===== config.mk =====
export PLATFORM = asap7
export DESIGN_NAME = display_scheduler_flat
export DESIGN_NICKNAME = d
export VERILOG_FILES = /design/src/rtl/display_scheduler_if.sv /design/src/rtl/display_scheduler.sv /design/src/flat_wrapper.sv
export SDC_FILE = /design/constraint.sdc
export NUM_CORES = 1
export LEC_CHECK = 0
export BUFFER_PORTS_ARGS = -buffer_cell BUFx2_ASAP7_75t_R
export CORE_MARGIN = 1
export CORE_UTILIZATION = 50
export CORNER = TC
export DETAILED_ROUTE_END_ITERATION = 12
export MAX_ROUTING_LAYER = M5
export PLACE_DENSITY = 0.81
export SLEW_MARGIN = 20
export SYNTH_ARGS = -nofsm -noshare
export SYNTH_HDL_FRONTEND = slang
export SYNTH_SLANG_ARGS = --single-unit

===== constraint.sdc =====
# times in ps, capacitances in fF
create_clock -name clock -period 325 [get_ports clock]
set_input_delay 81.25 -clock clock [delete_from_list [all_inputs] [get_ports clock]]
set_output_delay 81.25 -clock clock [all_outputs]
set_load 5 [all_outputs]

===== src/rtl/display_scheduler_if.sv =====
// Requester/display bundle for display_scheduler: running time, setting UI,
// transient message and the four registered digit outputs.
interface display_scheduler_if;
    logic [15:0] time_digits;
    logic        set_req;
    logic [15:0] set_digits;
    logic [1:0]  set_cursor;
    logic        msg_req;
    logic [15:0] msg_digits;
    logic        msg_ack;
    logic [3:0]  out0;
    logic [3:0]  out1;
    logic [3:0]  out2;
    logic [3:0]  out3;
    logic [1:0]  owner;
    logic        blink_phase;

    modport master (
        output time_digits, set_req, set_digits, set_cursor, msg_req, msg_digits,
        input  msg_ack, out0, out1, out2, out3, owner, blink_phase
    );

    modport slave (
        input  time_digits, set_req, set_digits, set_cursor, msg_req, msg_digits,
        output msg_ack, out0, out1, out2, out3, owner, blink_phase
    );
endinterface


===== src/rtl/display_scheduler.sv =====
// Fixed-priority owner of the 4-digit display (msg > set > time) with message
// hold timer and cursor blink; every output comes straight from a flop.
module display_scheduler #(
    parameter int unsigned BLINK_HALF  = 500000,
    parameter int unsigned HOLD_CYCLES = 3000000
) (
    input  logic                 clock,
    input  logic                 reset_n,
    display_scheduler_if.slave   bus
);

    localparam int unsigned HW = $clog2(HOLD_CYCLES);
    localparam int unsigned BW = $clog2(BLINK_HALF);
    localparam logic [HW-1:0] HOLD_LOAD  = HW'(HOLD_CYCLES - 1);
    localparam logic [BW-1:0] BLINK_LAST = BW'(BLINK_HALF - 1);

    // Encoding doubles as the owner code, so owner is the state flop itself.
    typedef enum logic [1:0] {
        ST_TIME = 2'b00,
        ST_SET  = 2'b01,
        ST_MSG  = 2'b10
    } state_t;

    state_t             state_q, state_d;
    logic [15:0]        msg_q, msg_d;
    logic [HW-1:0]      hold_q, hold_d;
    logic [BW-1:0]      blink_cnt_q, blink_cnt_d;
    logic               blink_q, blink_d;
    logic               ack_q, ack_d;
    logic [1:0]         cursor_q, cursor_d;
    logic [3:0][3:0]    out_q, out_d;
    logic [15:0]        src;

    always_comb begin
        msg_d = msg_q;
        if (bus.msg_req) begin
            msg_d = bus.msg_digits;
        end
        ack_d    = bus.msg_req;
        cursor_d = bus.set_cursor;

        state_d = state_q;
        if (bus.msg_req) begin
            state_d = ST_MSG;
        end else begin
            unique case (state_q)
                ST_TIME: state_d = bus.set_req ? ST_SET : ST_TIME;
                ST_SET:  state_d = bus.set_req ? ST_SET : ST_TIME;
                ST_MSG: begin
                    if (hold_q == '0) begin
                        state_d = bus.set_req ? ST_SET : ST_TIME;
                    end
                end
                default: state_d = ST_TIME;
            endcase
        end

        hold_d = '0;
        if (bus.msg_req) begin
            hold_d = HOLD_LOAD;
        end else if (state_q == ST_MSG && hold_q != '0) begin
            hold_d = hold_q - 1'b1;
        end

        // Blink restarts high on SET entry and on any cursor move.
        blink_cnt_d = '0;
        blink_d     = 1'b1;
        if (state_d == ST_SET && state_q == ST_SET && bus.set_cursor == cursor_q) begin
            if (blink_cnt_q == BLINK_LAST) begin
                blink_d = ~blink_q;
            end else begin
                blink_cnt_d = blink_cnt_q + 1'b1;
                blink_d     = blink_q;
            end
        end

        unique case (state_d)
            ST_SET:  src = bus.set_digits;
            ST_MSG:  src = msg_d;
            default: src = bus.time_digits;
        endcase

        for (int unsigned i = 0; i < 4; i++) begin
            out_d[i] = src[4*(3-i) +: 4];
            if (state_d == ST_SET && !blink_d && bus.set_cursor == 2'(i)) begin
                out_d[i] = 4'hF;
            end
        end
    end

    always_ff @(posedge clock or negedge reset_n) begin
        if (!reset_n) begin
            state_q     <= ST_TIME;
            msg_q       <= '0;
            hold_q      <= '0;
            blink_cnt_q <= '0;
            blink_q     <= 1'b1;
            ack_q       <= 1'b0;
            cursor_q    <= '0;
            out_q       <= '0;
        end else begin
            state_q     <= state_d;
            msg_q       <= msg_d;
            hold_q      <= hold_d;
            blink_cnt_q <= blink_cnt_d;
            blink_q     <= blink_d;
            ack_q       <= ack_d;
            cursor_q    <= cursor_d;
            out_q       <= out_d;
        end
    end

    assign bus.msg_ack     = ack_q;
    assign bus.owner       = state_q;
    assign bus.blink_phase = blink_q;
    assign bus.out0        = out_q[0];
    assign bus.out1        = out_q[1];
    assign bus.out2        = out_q[2];
    assign bus.out3        = out_q[3];

endmodule


===== src/flat_wrapper.sv =====
// flat-port wrapper written by rule: the top's interface ports become plain ports
module display_scheduler_flat 
#(
    parameter int unsigned BLINK_HALF  = 500000,
    parameter int unsigned HOLD_CYCLES = 3000000
)
  (clock, reset_n, bus_time_digits, bus_set_req, bus_set_digits, bus_set_cursor, bus_msg_req, bus_msg_digits, bus_msg_ack, bus_out0, bus_out1, bus_out2, bus_out3, bus_owner, bus_blink_phase);
  display_scheduler_if bus_i ();
  input  logic clock;
  input  logic reset_n;
  input wire logic [$bits(bus_i.time_digits)-1:0] bus_time_digits;
  input wire logic [$bits(bus_i.set_req)-1:0] bus_set_req;
  input wire logic [$bits(bus_i.set_digits)-1:0] bus_set_digits;
  input wire logic [$bits(bus_i.set_cursor)-1:0] bus_set_cursor;
  input wire logic [$bits(bus_i.msg_req)-1:0] bus_msg_req;
  input wire logic [$bits(bus_i.msg_digits)-1:0] bus_msg_digits;
  output wire logic [$bits(bus_i.msg_ack)-1:0] bus_msg_ack;
  output wire logic [$bits(bus_i.out0)-1:0] bus_out0;
  output wire logic [$bits(bus_i.out1)-1:0] bus_out1;
  output wire logic [$bits(bus_i.out2)-1:0] bus_out2;
  output wire logic [$bits(bus_i.out3)-1:0] bus_out3;
  output wire logic [$bits(bus_i.owner)-1:0] bus_owner;
  output wire logic [$bits(bus_i.blink_phase)-1:0] bus_blink_phase;
  assign bus_i.time_digits = bus_time_digits;
  assign bus_i.set_req = bus_set_req;
  assign bus_i.set_digits = bus_set_digits;
  assign bus_i.set_cursor = bus_set_cursor;
  assign bus_i.msg_req = bus_msg_req;
  assign bus_i.msg_digits = bus_msg_digits;
  assign bus_msg_ack = bus_i.msg_ack;
  assign bus_out0 = bus_i.out0;
  assign bus_out1 = bus_i.out1;
  assign bus_out2 = bus_i.out2;
  assign bus_out3 = bus_i.out3;
  assign bus_owner = bus_i.owner;
  assign bus_blink_phase = bus_i.blink_phase;
  display_scheduler #(.BLINK_HALF(BLINK_HALF), .HOLD_CYCLES(HOLD_CYCLES)) u_core (.clock(clock), .reset_n(reset_n), .bus(bus_i));
endmodule

After elaboration in Yosys (flattened, before gate mapping)
Cells that the tools add are included.
{"block": "classes", "add_sub_neg": 2, "n_eq_ne": 9, "muxes": 16, "bitwise_logic": 1, "n_reduce_logical": 14}
{"cell": "2-to-1 mux 22 bit", "count": 2}
{"cell": "2-to-1 mux 19 bit", "count": 2}
{"cell": "case mux 16 bit (2 select lines)", "count": 1}
{"cell": "logical NOT 22 bit", "count": 1}
{"cell": "nonzero test 22 bit", "count": 1}
{"cell": "subtractor 22 x 1 -> 22 bit (second input constant)", "count": 1}
{"cell": "adder 19 x 1 -> 19 bit (second input constant)", "count": 1}
{"cell": "equality test 19 bit (second input constant)", "count": 1}
{"cell": "2-to-1 mux 16 bit", "count": 1}
{"cell": "2-to-1 mux 4 bit", "count": 4}
{"cell": "equality test 2 bit (second input constant)", "count": 4}
{"cell": "logical AND 1 bit", "count": 8}
{"cell": "equality test 2 x 1 -> 1 bit (second input constant)", "count": 3}
{"cell": "logical NOT 2 bit", "count": 2}
{"cell": "2-to-1 mux 2 bit", "count": 2}
{"cell": "case mux 2 bit (2 select lines)", "count": 1}
{"cell": "2-to-1 mux 1 bit", "count": 3}
{"cell": "equality test 2 bit", "count": 1}
{"cell": "OR reduction 2 bit", "count": 1}
{"cell": "logical NOT 1 bit", "count": 1}
{"cell": "inverter 1 bit", "count": 1}
{"block": "totals", "reg_bits": 79, "in_bits": 54, "out_inout_bits": 20}

Depth between registers and ports, before layout
Gate-level depths: netlist (run 1).
{"block": "depth", "depth_word": 12, "depth_mapped": 8}

Least setup slack after synthesis (run 1)
OpenSTA, ideal clock, no wires.
{"block": "synth_timing", "kind": "reg2reg", "from": "register u_core.blink_cnt_q[0]", "to": "register u_core.blink_cnt_q[18]", "setup_ps": 18.5, "t_arrival_ps": 341.8, "path_slack_ps": -35.3, "stages_incl_launch_ff": 8, "n_path_buf": 1, "synth_period_minus_slack_ps": 360.3, "path_cell_list": "DFFASRHQNx1 -> OR5x1 -> BUFx3 -> OR4x1 -> OR3x1 -> OR4x1 -> XOR2x2 -> AND2x4"}
{"block": "synth_via", "elab_chain_cells": 3, "word_cells_on_any_way": 4}
{"item": "start: declaration", "line": "display_scheduler.sv:27", "rtl": "logic [BW-1:0] blink_cnt_q, blink_cnt_d;"}
{"item": "start signal: assignment", "line": "display_scheduler.sv:105", "rtl": "blink_cnt_q <= blink_cnt_d;"}
{"item": "adder 19 x 1 -> 19 bit / equality test 19 bit (equally long branches)", "line": "display_scheduler.sv:72, display_scheduler.sv:69"}
{"item": "2-to-1 mux 19 bit (*)", "line": "display_scheduler.sv:69", "rtl": "if (blink_cnt_q == BLINK_LAST) begin"}
{"item": "2-to-1 mux 19 bit (*)", "line": "display_scheduler.sv:68", "rtl": "if (state_d == ST_SET && state_q == ST_SET && bus.set_cursor == cursor_q) begin"}
{"item": "net u_core.blink_cnt_d[18]", "line": "display_scheduler.sv:27"}
Mark *: on every way through the listed nets, which the timed path passes. The rest lies on a longest branch.

Final worst setup path (run 1)
{"block": "layout_timing", "from": "register u_core.blink_cnt_q[0]", "to": "register u_core.blink_cnt_q[17]"}
Same word-level chain as after synthesis.

==> run summary, run 1 <==
Max-cap check violation count = 0
Type of the tightest min-delay check = in -> reg
Synth-to-Final Area Change = 22.6%
Violation count after the first detailed-route iteration = 185
Post-Syn Area per Cell = 0.162 um^2
Synthesized area = 61.7 um^2
Critical path launch point type = register
Pins over their slew limit = 0
Number of failing hold endpoints at the final stage = 0
Grt total ovfl = 0
Count of H-tree levels built during CTS = 3
Share of Yosys cell area claimed by the top area cell type = 48.5%
Setup Skew = 5.19 ps
Total routing resource utilization after global routing = 11.7%
Num CTS Buffers = 9
Starting utilization of the core area = 51.6%
Pwr per Cell Area = 6300 nW/um^2
Top cells by area, synth = DFFASRHQNx1_ASAP7_75t_R, AO211x2_ASAP7_75t_R, NAND2x1_ASAP7_75t_R
Global-route wire length before repair = 2030 um
Result of the run = completed
First drt pass iteration count = 4
Antenna viol nets, final = 0
Final layout net count = 605
Die height = 13.1 um
VDD IR-drop max = 4.10 mV
Insertion delay of the later-clocked pin in the worst-skew pair = 65 ps
Sinks on Clock Net = 79
IO Port Bufs = 73
Crit path max fanout = 4
Tightest slew margin relative to the limit = 58.8%
Num ports = 74
Diode insertion count for antenna repair = 0
TritonCTS clock tree = done
Post-route fraction of the period consumed by the critical path = 98.1%
Count of yosys warnings during synthesis = 1
Category of the critical setup timing path = reg -> reg
Capturing element type of the critical path = register
Fill cell total of the finished layout = 588
DRT Wirelength = 1260 um
Die Footprint = 172 um^2
Most frequent cells in the layout = DFFASRHQNx1_ASAP7_75t_R, TIEHIx1_ASAP7_75t_R, BUFx2_ASAP7_75t_R, NAND2x1_ASAP7_75t_R
Total via count in the routed design = 4,539
Horizontal die dimension = 13.1 um
Slew @ Worst Pin = 132 ps
Rows = 40
Highest Clock Rate = 3140 MHz
Clock slew at reported path FFs = 27 ps
Seq/Total Area, Yosys = 48.5%
Drc violations = 0
Clock tree root driver cell = BUFx4_ASAP7_75t_R
Vias in the first global route = 4,190
Synthesized instance count = 381
HPWL reported at the end of detailed placement = 932 um
Pin count of the biggest net entering global routing = 48
Count of different cell masters after synthesis = 28
Minimum period implied by the final worst setup slack = 319 ps
Average wire per cell in the routed design = 1.98 um
Arrival time worst endpoint = 367 ps
Worst Hold Slack = 20.9 ps
Share of the core filled with cells = 63.3%
Setup violators final = 0
Unrepaired setup endpoints after global routing = false
Library cell occupying the most area in the post-synthesis netlist = DFFASRHQNx1_ASAP7_75t_R
Max Buffers Root-to-Sink = 2
Routability cong. = 0.597
Vias/cell = 7.14
Number of hold-repair buffers added at the cts stage = 0
Ratio of cells with drive above 1 in the final layout = 37.6%
Standard cell core area = 120 um^2
Standby leakage power = 55.9 nW
Crit path required time = 373 ps
Number of flip-flops and latches in the synthesized netlist = 79
[worst max-delay path: stages, from the launching register on]
cell                     delay, ps
DFFASRHQNx1_ASAP7_75t_R         64
OR5x1_ASAP7_75t_R               54
OR4x1_ASAP7_75t_R               44
OR3x1_ASAP7_75t_R               41
BUFx3_ASAP7_75t_R               25
OR3x1_ASAP7_75t_R               34
NAND2x1_ASAP7_75t_R             14
AND3x1_ASAP7_75t_R              26
[cells by family after synthesis]
kind of cell | after synthesis | synth area share [%]
simple gates | 134 | 20.7
compound gates | 95 | 20.3
xor+xnor | 21 | 5.46
buf+inv | 51 | 4.96
other cells | 1 | 0.0709
flops | 79 | 48.5
[final cells by class]
class	count	area (um^2)	share of cell area, %
Sequential cell	79	29.9	39.6
Multi-Input combinational cell	250	28.7	37.9
Timing Repair Buffer	104	8.27	10.9
Tie cell	79	3.46	4.57
Tap cell	80	2.33	3.08
Inverter	28	1.22	1.62
Clock buffer	10	0.991	1.31
Clock inverter	6	0.744	0.983
[path summary, 6_finish.rpt]
kind	end	start	cells past startpoint	slack, ps
setup / recovery	u_core.blink_cnt_q[17]$_DFF_PN0_	u_core.blink_cnt_q[0]$_DFF_PN0_	7	6
hold / removal	u_core.cursor_q[0]$_DFF_PN0_	bus_set_cursor[0]	1	21
setup reg to reg	u_core.blink_cnt_q[17]$_DFF_PN0_	u_core.blink_cnt_q[0]$_DFF_PN0_	7	6
hold reg to reg	u_core.msg_q[5]$_DFF_PN0_	u_core.msg_q[5]$_DFF_PN0_	2	66
max in group asynchronous	u_core.msg_q[2]$_DFF_PN0_	reset_n	2	206
min in group asynchronous	u_core.bus.out3[3]$_DFF_PN0_	reset_n	1	32
[metal layers]
layer,routed length [um],up-vias,track usage (%)
M6,0,0,-
M1,-,1648,-
M2,425,2455,20.2
M3,631,372,18.0
M5,58,0,3.70
M4,145,64,2.08
M7,0,-,-
[stage by stage]
step / setup TNS (ps) / area [um^2] / setup slack, ps / total power [W] / instances
floorplan: -37.5 / 65.2 / -27.9 / 0.000283 / 459
global placement: 0 / 73.7 / 11.7 / 0.000313 / 618
detailed placement: 0 / 73.7 / 8.11 / 0.000314 / 618
CTS: 0 / 75.5 / 3.33 / 0.000479 / 634
global route: 0 / 75.7 / 0.343 / 0.000493 / 636
finish: 0 / 75.7 / 6.26 / 0.000476 / 636
[timing repair]
action	CTS	global route
setup buffers	0	2
resized for setup	0	1
endpoints found under the setup margin	0	4
[cells in the mapped netlist, drive strengths merged]
master      n
AO211      15
AO32       16
OR3         8
AO221      16
OR4         3
OA21       24
AOI211      1
AO21       16
AND2       17
NAND2      32
AOI21       4
OAI21       3
INV        28
XNOR2      15
OR2         8
AND4       25
AND3       30
XOR2        6
BUF        23
AND5        6
TIEHI       1
NOR2        3
DFFASRHQN  79
OR5         2
[report_power, final]
group	total, W	leakage, nW	switching (W)	internal (W)
registers	0.000230	13.8	0.00000486	0.000225
logic	0.0000778	40.3	0.0000451	0.0000327
clock network	0.000169	1.77	0.000106	0.0000627
total	0.000476	55.9	0.000156	0.000320
[registers in the layout, indices dropped and copies added (netlist names)]
name,count
u_core.blink_cnt_q,19
u_core.bus.blink_phase,1
u_core.bus.msg_ack,1
u_core.bus.out0,4
u_core.bus.out1,4
u_core.bus.out2,4
u_core.bus.out3,4
u_core.bus.owner,2
u_core.cursor_q,2
u_core.hold_q,22
u_core.msg_q,16
No activity file was read; power rests on OpenSTA's default activity.
==> run 2: changes to the inputs <==
--- a/config.mk
+++ b/config.mk
@@ -7,11 +7,11 @@
 export LEC_CHECK = 0
 export BUFFER_PORTS_ARGS = -buffer_cell BUFx2_ASAP7_75t_R
 export CORE_MARGIN = 1
-export CORE_UTILIZATION = 50
+export CORE_UTILIZATION = 52
 export CORNER = TC
 export DETAILED_ROUTE_END_ITERATION = 12
 export MAX_ROUTING_LAYER = M5
-export PLACE_DENSITY = 0.81
+export PLACE_DENSITY = 0.83
 export SLEW_MARGIN = 20
 export SYNTH_ARGS = -nofsm -noshare
 export SYNTH_HDL_FRONTEND = slang
==> constraint.sdc (replaced) <==
# times in ps, capacitances in fF
create_clock -name clock -period 325 [get_ports clock]
set_input_delay 48.75 -clock clock [delete_from_list [all_inputs] [get_ports clock]]
set_output_delay 48.75 -clock clock [all_outputs]
set_load 5 [all_outputs]
==> run 2 against run 1 <==
Net effect: fmax fell by 0.47%; hold slack got worse by 17 ps; clock power rose by 11%; clock skew is 0.25 ps lower; cell count rose by 1.7%; combinational power rose by 2%; first-iteration DRC count shrank 52%; critical path depth is 1 lower; non-clock buffer count is 11 higher; utilization up 2.3 points; via count is 0.99% higher; total power grew 4.2%; highest routed layer unchanged.
==> run summary, run 2 (synthesized netlist as in run 1, its figures left out) <==
Unrepaired setup endpoints after global routing = false
Highest Clock Rate = 3120 MHz
Endpoint of the most critical register-to-register path = u_core.blink_cnt_q[18]$_DFF_PN0_
Worst hold path cell count = 2
Clock tree root driver cell = BUFx4_ASAP7_75t_R
Vias/cell = 7.09
Clock slew at reported path FFs = 28 ps
Diode insertion count for antenna repair = 0
Number of failing hold endpoints at the final stage = 0
Drc violations = 0
Crit path required time = 374 ps
Total via count in the routed design = 4,584
Registers with the most flip-flops = u_core.hold_q: 22 flops, u_core.blink_cnt_q: 19 flops, u_core.msg_q: 16 flops
TritonCTS clock tree = done
Average wire per cell in the routed design = 1.93 um
Result of the run = completed
Starting utilization of the core area = 52.7%
VDD IR-drop max = 4.37 mV
HPWL reported at the end of detailed placement = 933 um
Post-route fraction of the period consumed by the critical path = 98.5%
Routability cong. = 0.609
Horizontal die dimension = 12.9 um
Die Footprint = 166 um^2
Final layout net count = 616
Pin count of the biggest net entering global routing = 39
Pins over their slew limit = 0
Ratio of cells with drive above 1 in the final layout = 38.8%
Most frequent cells in the layout = BUFx2_ASAP7_75t_R, DFFASRHQNx1_ASAP7_75t_R, TIEHIx1_ASAP7_75t_R, NAND2x1_ASAP7_75t_R, BUFx3_ASAP7_75t_R
Worst setup slack before clock tree synthesis = 0.835 ps
Antenna viol nets, final = 0
Sinks on Clock Net = 79
IO Port Bufs = 73
First drt pass iteration count = 4
Standard cell core area = 117 um^2
Count of H-tree levels built during CTS = 3
Crit path max fanout = 5
Type of the tightest min-delay check = in -> reg
Pwr per Cell Area = 6460 nW/um^2
Minimum period implied by the final worst setup slack = 320 ps
Global-route wire length before repair = 2030 um
Most flops, register = u_core.hold_q
Leading cell type in the layout, fill and taps excluded = BUFx2_ASAP7_75t_R
Reg2reg path depth = 6
Vias in the first global route = 4,312
Max-cap check violation count = 0
Critical path launch point type = register
Arrival time worst endpoint = 369 ps
Start point of the critical path = u_core.blink_cnt_q[1]$_DFF_PN0_
Max Buffers Root-to-Sink = 2
Reg-to-Reg Start = u_core.blink_cnt_q[1]$_DFF_PN0_
Critical path destination = u_core.blink_cnt_q[18]$_DFF_PN0_
Standby leakage power = 57.1 nW
Insertion delay of the later-clocked pin in the worst-skew pair = 66 ps
Synth-to-Final Area Change = 24.5%
Slew @ Worst Pin = 124 ps
Total routing resource utilization after global routing = 12.2%
Num CTS Buffers = 9
Setup violators final = 0
Violation count after the first detailed-route iteration = 88
Final Total Pwr = 0.000496 W
DRT Wirelength = 1250 um
Tightest slew margin relative to the limit = 61.3%
Grt total ovfl = 0
Setup Skew = 4.94 ps
Num ports = 74
Die height = 12.9 um
Capturing element type of the critical path = register
Slack of the critical path = 4.74 ps
R2R Setup Slk = 5 ps
Number of flip-flops under the largest register name = 22
Category of the critical setup timing path = reg -> reg
Rows = 40
==> run 2: power breakdown <==
group	internal, W	leakage [nW]	total [W]	switching (W)
logic	0.0000339	41.3	0.0000792	0.0000452
registers	0.000225	13.8	0.000230	0.00000495
clock network	0.0000723	2.09	0.000188	0.000115
==> run 2: routing by layer <==
layer,global-route usage [%],routed length (um),up-vias
M1,-,-,1670
M2,20.9,407,2493
M3,19.5,647,378
M4,2.60,158,43
M5,2.98,38,0
M6,-,0,0
M7,-,0,-
==> run 2: critical path: stages, from the launching register on <==
cell                     delay (ps)
DFFASRHQNx1_ASAP7_75t_R          65
OR5x1_ASAP7_75t_R                54
OR4x1_ASAP7_75t_R                43
OR3x2_ASAP7_75t_R                44
OR4x1_ASAP7_75t_R                42
XOR2x2_ASAP7_75t_R               37
AND2x4_ASAP7_75t_R               18
==> run 2: stage by stage <==
step           instances  hold slack (ps)  area (um^2)  util (%)  TNS [ps]
2_1_floorplan        459             22.1         65.2         -     -37.5
4_1_cts              644             1.86         76.6      65.4         0
3_3_place_gp         620             57.0         73.9      63.0         0
3_5_place_dp         620             56.4         73.9      63.0         0
5_1_grt              647            0.124         76.9      65.6         0
6_report             647             4.17         76.9      65.6         0
==> run 2: worst min path at each step <==
| stage | from | to |
|---|---|---|
| after floorplan | reset_n | u_core.bus.blink_phase$_DFF_PN1_ |
| after global placement | reset_n | u_core.msg_q[12]$_DFF_PN0_ |
| after detailed placement | reset_n | u_core.msg_q[12]$_DFF_PN0_ |
| after CTS | bus_msg_digits[0] | u_core.msg_q[0]$_DFF_PN0_ |
| after global routing | bus_msg_digits[11] | u_core.msg_q[11]$_DFF_PN0_ |
| final | bus_msg_digits[11] | u_core.msg_q[11]$_DFF_PN0_ |
==> run 2: repair_timing <==
action                     4_1_cts  5_1_grt
hold endpoints to repair        13        3
pin swaps                        0        1
gates resized for setup          0        1
setup endpoints to repair        1        1
hold buffers                     5        3
setup buffers                    3        0
==> run 2: area by class of cell <==
| cell class | instances | area [um^2] |
|---|---|---|
| sequential | 79 | 29.9 |
| inverter | 28 | 1.22 |
| tie | 79 | 3.46 |
| tap | 80 | 2.33 |
| timing repair buffer | 115 | 9.05 |
| multi-input combinational | 250 | 28.7 |
| fill | 558 | 40.4 |
| clock inverter | 6 | 1.05 |
| clock buffer | 10 | 1.09 |
==> run 3: changes to the inputs <==
--- a/config.mk
+++ b/config.mk
@@ -5,13 +5,14 @@
 export SDC_FILE = /design/constraint.sdc
 export NUM_CORES = 1
 export LEC_CHECK = 0
+export ABC_AREA = 1
 export BUFFER_PORTS_ARGS = -buffer_cell BUFx2_ASAP7_75t_R
 export CORE_MARGIN = 1
-export CORE_UTILIZATION = 52
+export CORE_UTILIZATION = 53
 export CORNER = TC
 export DETAILED_ROUTE_END_ITERATION = 12
 export MAX_ROUTING_LAYER = M5
-export PLACE_DENSITY = 0.83
+export PLACE_DENSITY = 0.84
 export SLEW_MARGIN = 20
 export SYNTH_ARGS = -nofsm -noshare
 export SYNTH_HDL_FRONTEND = slang
==> run 3 against run 2 <==
Net effect: fmax up 1.8%; hold slack better by 1.8 ps; register-to-register slack better by 6 ps; clock skew down 0.63 ps; die area up 5.3%; largest cell class is now multi-input gates.
==> run summary, run 3 <==
Most flops, register = u_core.hold_q
Setup TNS = 0 ps
Setup violators final = 0
Diode insertion count for antenna repair = 0
Standby leakage power = 54.6 nW
Switching power of the nets = 0.000159 W
Async S/R FF share, synth = 100%
Starting utilization of the core area = 54.0%
IO Port Bufs = 73
Clock tree root driver cell = BUFx4_ASAP7_75t_R
Pwr per Cell Area = 6330 nW/um^2
Setup Skew = 4.30 ps
Worst Hold Slack = 5.94 ps
R2R Setup Slk = 10 ps
HPWL reported at the end of detailed placement = 931 um
Synthesized area = 66.9 um^2
VDD IR-drop max = 3.66 mV
Ratio of cells with drive above 1 in the final layout = 25.6%
Count of H-tree levels built during CTS = 3
Library cell occupying the most area in the post-synthesis netlist = DFFASRHQNx1_ASAP7_75t_R
Post-route standard cell area excluding fillers = 79.9 um^2
Registers with the most flip-flops = u_core.hold_q: 22 flops, u_core.blink_cnt_q: 19 flops, u_core.msg_q: 16 flops
Max Buffers Root-to-Sink = 2
Start point of the critical path = u_core.hold_q[10]$_DFF_PN0_
Fill cell total of the finished layout = 604
Critical path launch point type = register
Average wire per cell in the routed design = 1.64 um
Most frequent cells in the layout = DFFASRHQNx1_ASAP7_75t_R, TIEHIx1_ASAP7_75t_R, BUFx2_ASAP7_75t_R, INVx1_ASAP7_75t_R, NOR2x1_ASAP7_75t_R
Die Footprint = 175 um^2
Num CTS Buffers = 9
Pin count of the biggest net entering global routing = 65
Rows = 41
Share of the core filled with cells = 64.6%
Detail Route M4 WL = 91 um
Pins over their slew limit = 0
Max-cap check violation count = 0
Slew @ Worst Pin = 108 ps
Final layout net count = 690
M3 wire length = 623 um
Number of failing hold endpoints at the final stage = 0
Category of the critical setup timing path = reg -> reg
Post-route fraction of the period consumed by the critical path = 96.8%
Top cells by area, synth = DFFASRHQNx1_ASAP7_75t_R, NOR2x1_ASAP7_75t_R, OAI21x1_ASAP7_75t_R
Detailed-routing wirelength on M2 = 417 um
Endpoint of the most critical register-to-register path = u_core.bus.out1[1]$_DFF_PN0_
Post-cts sizing count = 0
Routability cong. = 0.615
Sinks on Clock Net = 79
Post-DP Area = 77.6 um^2
Number of flip-flops and latches in the synthesized netlist = 79
DRT Wirelength = 1190 um
Count of yosys warnings during synthesis = 1
Final instance count without filler cells = 722
Synthesized instance count = 479
Worst hold path cell count = 2
Synth top cells by count = DFFASRHQNx1_ASAP7_75t_R, INVx1_ASAP7_75t_R, NOR2x1_ASAP7_75t_R
Highest Clock Rate = 3180 MHz
Hold Path Sink = u_core.msg_q[3]$_DFF_PN0_
Antenna viol nets, final = 0
Capturing element type of the critical path = register
Share of Yosys cell area claimed by the top area cell type = 44.8%
Reg2reg path depth = 8
Arrival time worst endpoint = 372 ps
Type of the tightest min-delay check = in -> reg
Standard cell core area = 124 um^2
Worst hold path startpoint = bus_msg_digits[3]
Total routing resource utilization after global routing = 11.2%
Clock share of power = 36.8%
Post-Syn Area per Cell = 0.140 um^2
Dominant register cell in the synthesized netlist = DFFASRHQNx1_ASAP7_75t_R
Share of total power in combinational logic = 18.6%
Global-route wire length before repair = 1990 um
Total via count in the routed design = 4,381
Insertion delay of the later-clocked pin in the worst-skew pair = 63 ps
Unrepaired setup endpoints after global routing = true
Synth-to-Final Area Change = 19.5%
Number of flip-flops under the largest register name = 22
Result of the run = completed
Drc violations = 0
Grt total ovfl = 0
Crit path required time = 382 ps
Die height = 13.2 um
Violation count after the first detailed-route iteration = 90
Vias/cell = 6.07
Horizontal die dimension = 13.2 um
Clock slew at reported path FFs = 25 ps
Vias in the first global route = 4,345
Seq/Total Area, Yosys = 44.8%
Crit path max fanout = 7
Sequential fraction of design power = 44.6%
Reg-to-Reg Start = u_core.hold_q[10]$_DFF_PN0_
Sw Ratio = 31.5%
Num ports = 74
TritonCTS clock tree = done
Minimum period implied by the final worst setup slack = 315 ps
Count of different cell masters after synthesis = 26
Cell count after placement = 700
Tightest slew margin relative to the limit = 66.2%
Most repeated cell in the gate-level netlist after synthesis = DFFASRHQNx1_ASAP7_75t_R
Internal power = 0.000347 W
First drt pass iteration count = 4
-- run 3: cell count changes after synthesis, moves of 12 or more --
cell | before | now
AND3x1_ASAP7_75t_R | 30 | 18
OAI21x1_ASAP7_75t_R | 3 | 37
NOR3x1_ASAP7_75t_R | 0 | 23
OA21x2_ASAP7_75t_R | 24 | 7
AO221x1_ASAP7_75t_R | 16 | 0
INVx1_ASAP7_75t_R | 28 | 76
AND4x1_ASAP7_75t_R | 25 | 1
NAND2x1_ASAP7_75t_R | 32 | 45
AO211x2_ASAP7_75t_R | 15 | 0
NOR2x1_ASAP7_75t_R | 3 | 62
AO21x1_ASAP7_75t_R | 16 | 36
AO32x1_ASAP7_75t_R | 16 | 0
-- run 3: worst max-delay path, stage by stage, from the launching register on --
cell	delay (ps)
DFFASRHQNx1_ASAP7_75t_R	70
NAND2x1_ASAP7_75t_R	25
NOR2x1_ASAP7_75t_R	22
NAND2x1_ASAP7_75t_R	29
NOR3x1_ASAP7_75t_R	26
OAI21x1_ASAP7_75t_R	34
NOR2x2_ASAP7_75t_R	41
NAND3x1_ASAP7_75t_R	44
NAND2x1_ASAP7_75t_R	14
-- run 3: per-stage QoR --
stage	setup slack (ps)	power, W
3_3_place_gp	14.1	0.000323
5_1_grt	-3.40	0.000523
4_1_cts	0.766	0.000508
2_1_floorplan	5.82	0.000300
6_report	10.3	0.000506
3_5_place_dp	6.02	0.000325
-- run 3: how the worst max path moves through the flow --
stage / to / slack, ps
2_1_floorplan: u_core.bus.out0[2]$_DFF_PN0_ / 6
3_3_place_gp: u_core.bus.out1[3]$_DFF_PN0_ / 14
3_5_place_dp: u_core.bus.out1[3]$_DFF_PN0_ / 6
4_1_cts: u_core.bus.out1[3]$_DFF_PN0_ / 0.8
5_1_grt: u_core.blink_cnt_q[13]$_DFF_PN0_ / -3
6_report: u_core.bus.out1[1]$_DFF_PN0_ / 10
-- run 3: area by class of cell --
cell class	instances	area (um^2)	area share [%]
inverters	77	3.41	4.27
tie cells	79	3.46	4.32
well taps	82	2.39	2.99
repair buffers	99	7.96	9.96
flip-flops and latches	79	29.9	37.5
clock inverters	2	0.146	0.182
clock buffers	13	1.57	1.97
multi-input cells	291	31.0	38.8
-- run 3: cell families (layout without fill, tap and decap cells) --
logic type | Yosys count | count (layout) | synth area share, %
and+or+nand+nor | 183 | 183 | 28.1
xor gates and xnor gates | 16 | 16 | 3.84
buffers and inverters | 108 | 191 | 8.87
AOI/OAI and AO/OA | 92 | 92 | 14.3
other | 1 | 79 | 0.0654
DFF | 79 | 79 | 44.8
-- run 3: what timing repair did --
action | in CTS | in global routing
hold endpoints to repair | 23 | 0
hold buffers | 3 | 0
setup buffers | 0 | 4
endpoints found under the setup margin | 0 | 22
-- run 3: per-layer routing --
layer	global-route usage, %	vias up	share of wire (%)
M1	-	1711	-
M2	18.7	2373	35
M3	17.8	233	53
M4	2.07	64	7.7
M5	3.68	0	4.5
M6	-	0	0
M7	-	-	0
-- run 3: power by group through the flow --
stage	clock [W]	combinational [W]	sequential (W)
6_report	0.000186	0.0000939	0.000226
3_3_place_gp	0	0.0000915	0.000232
3_5_place_dp	0	0.0000924	0.000232
5_1_grt	0.000198	0.0000988	0.000226
4_1_cts	0.000189	0.0000932	0.000226
2_1_floorplan	0	0.0000683	0.000232
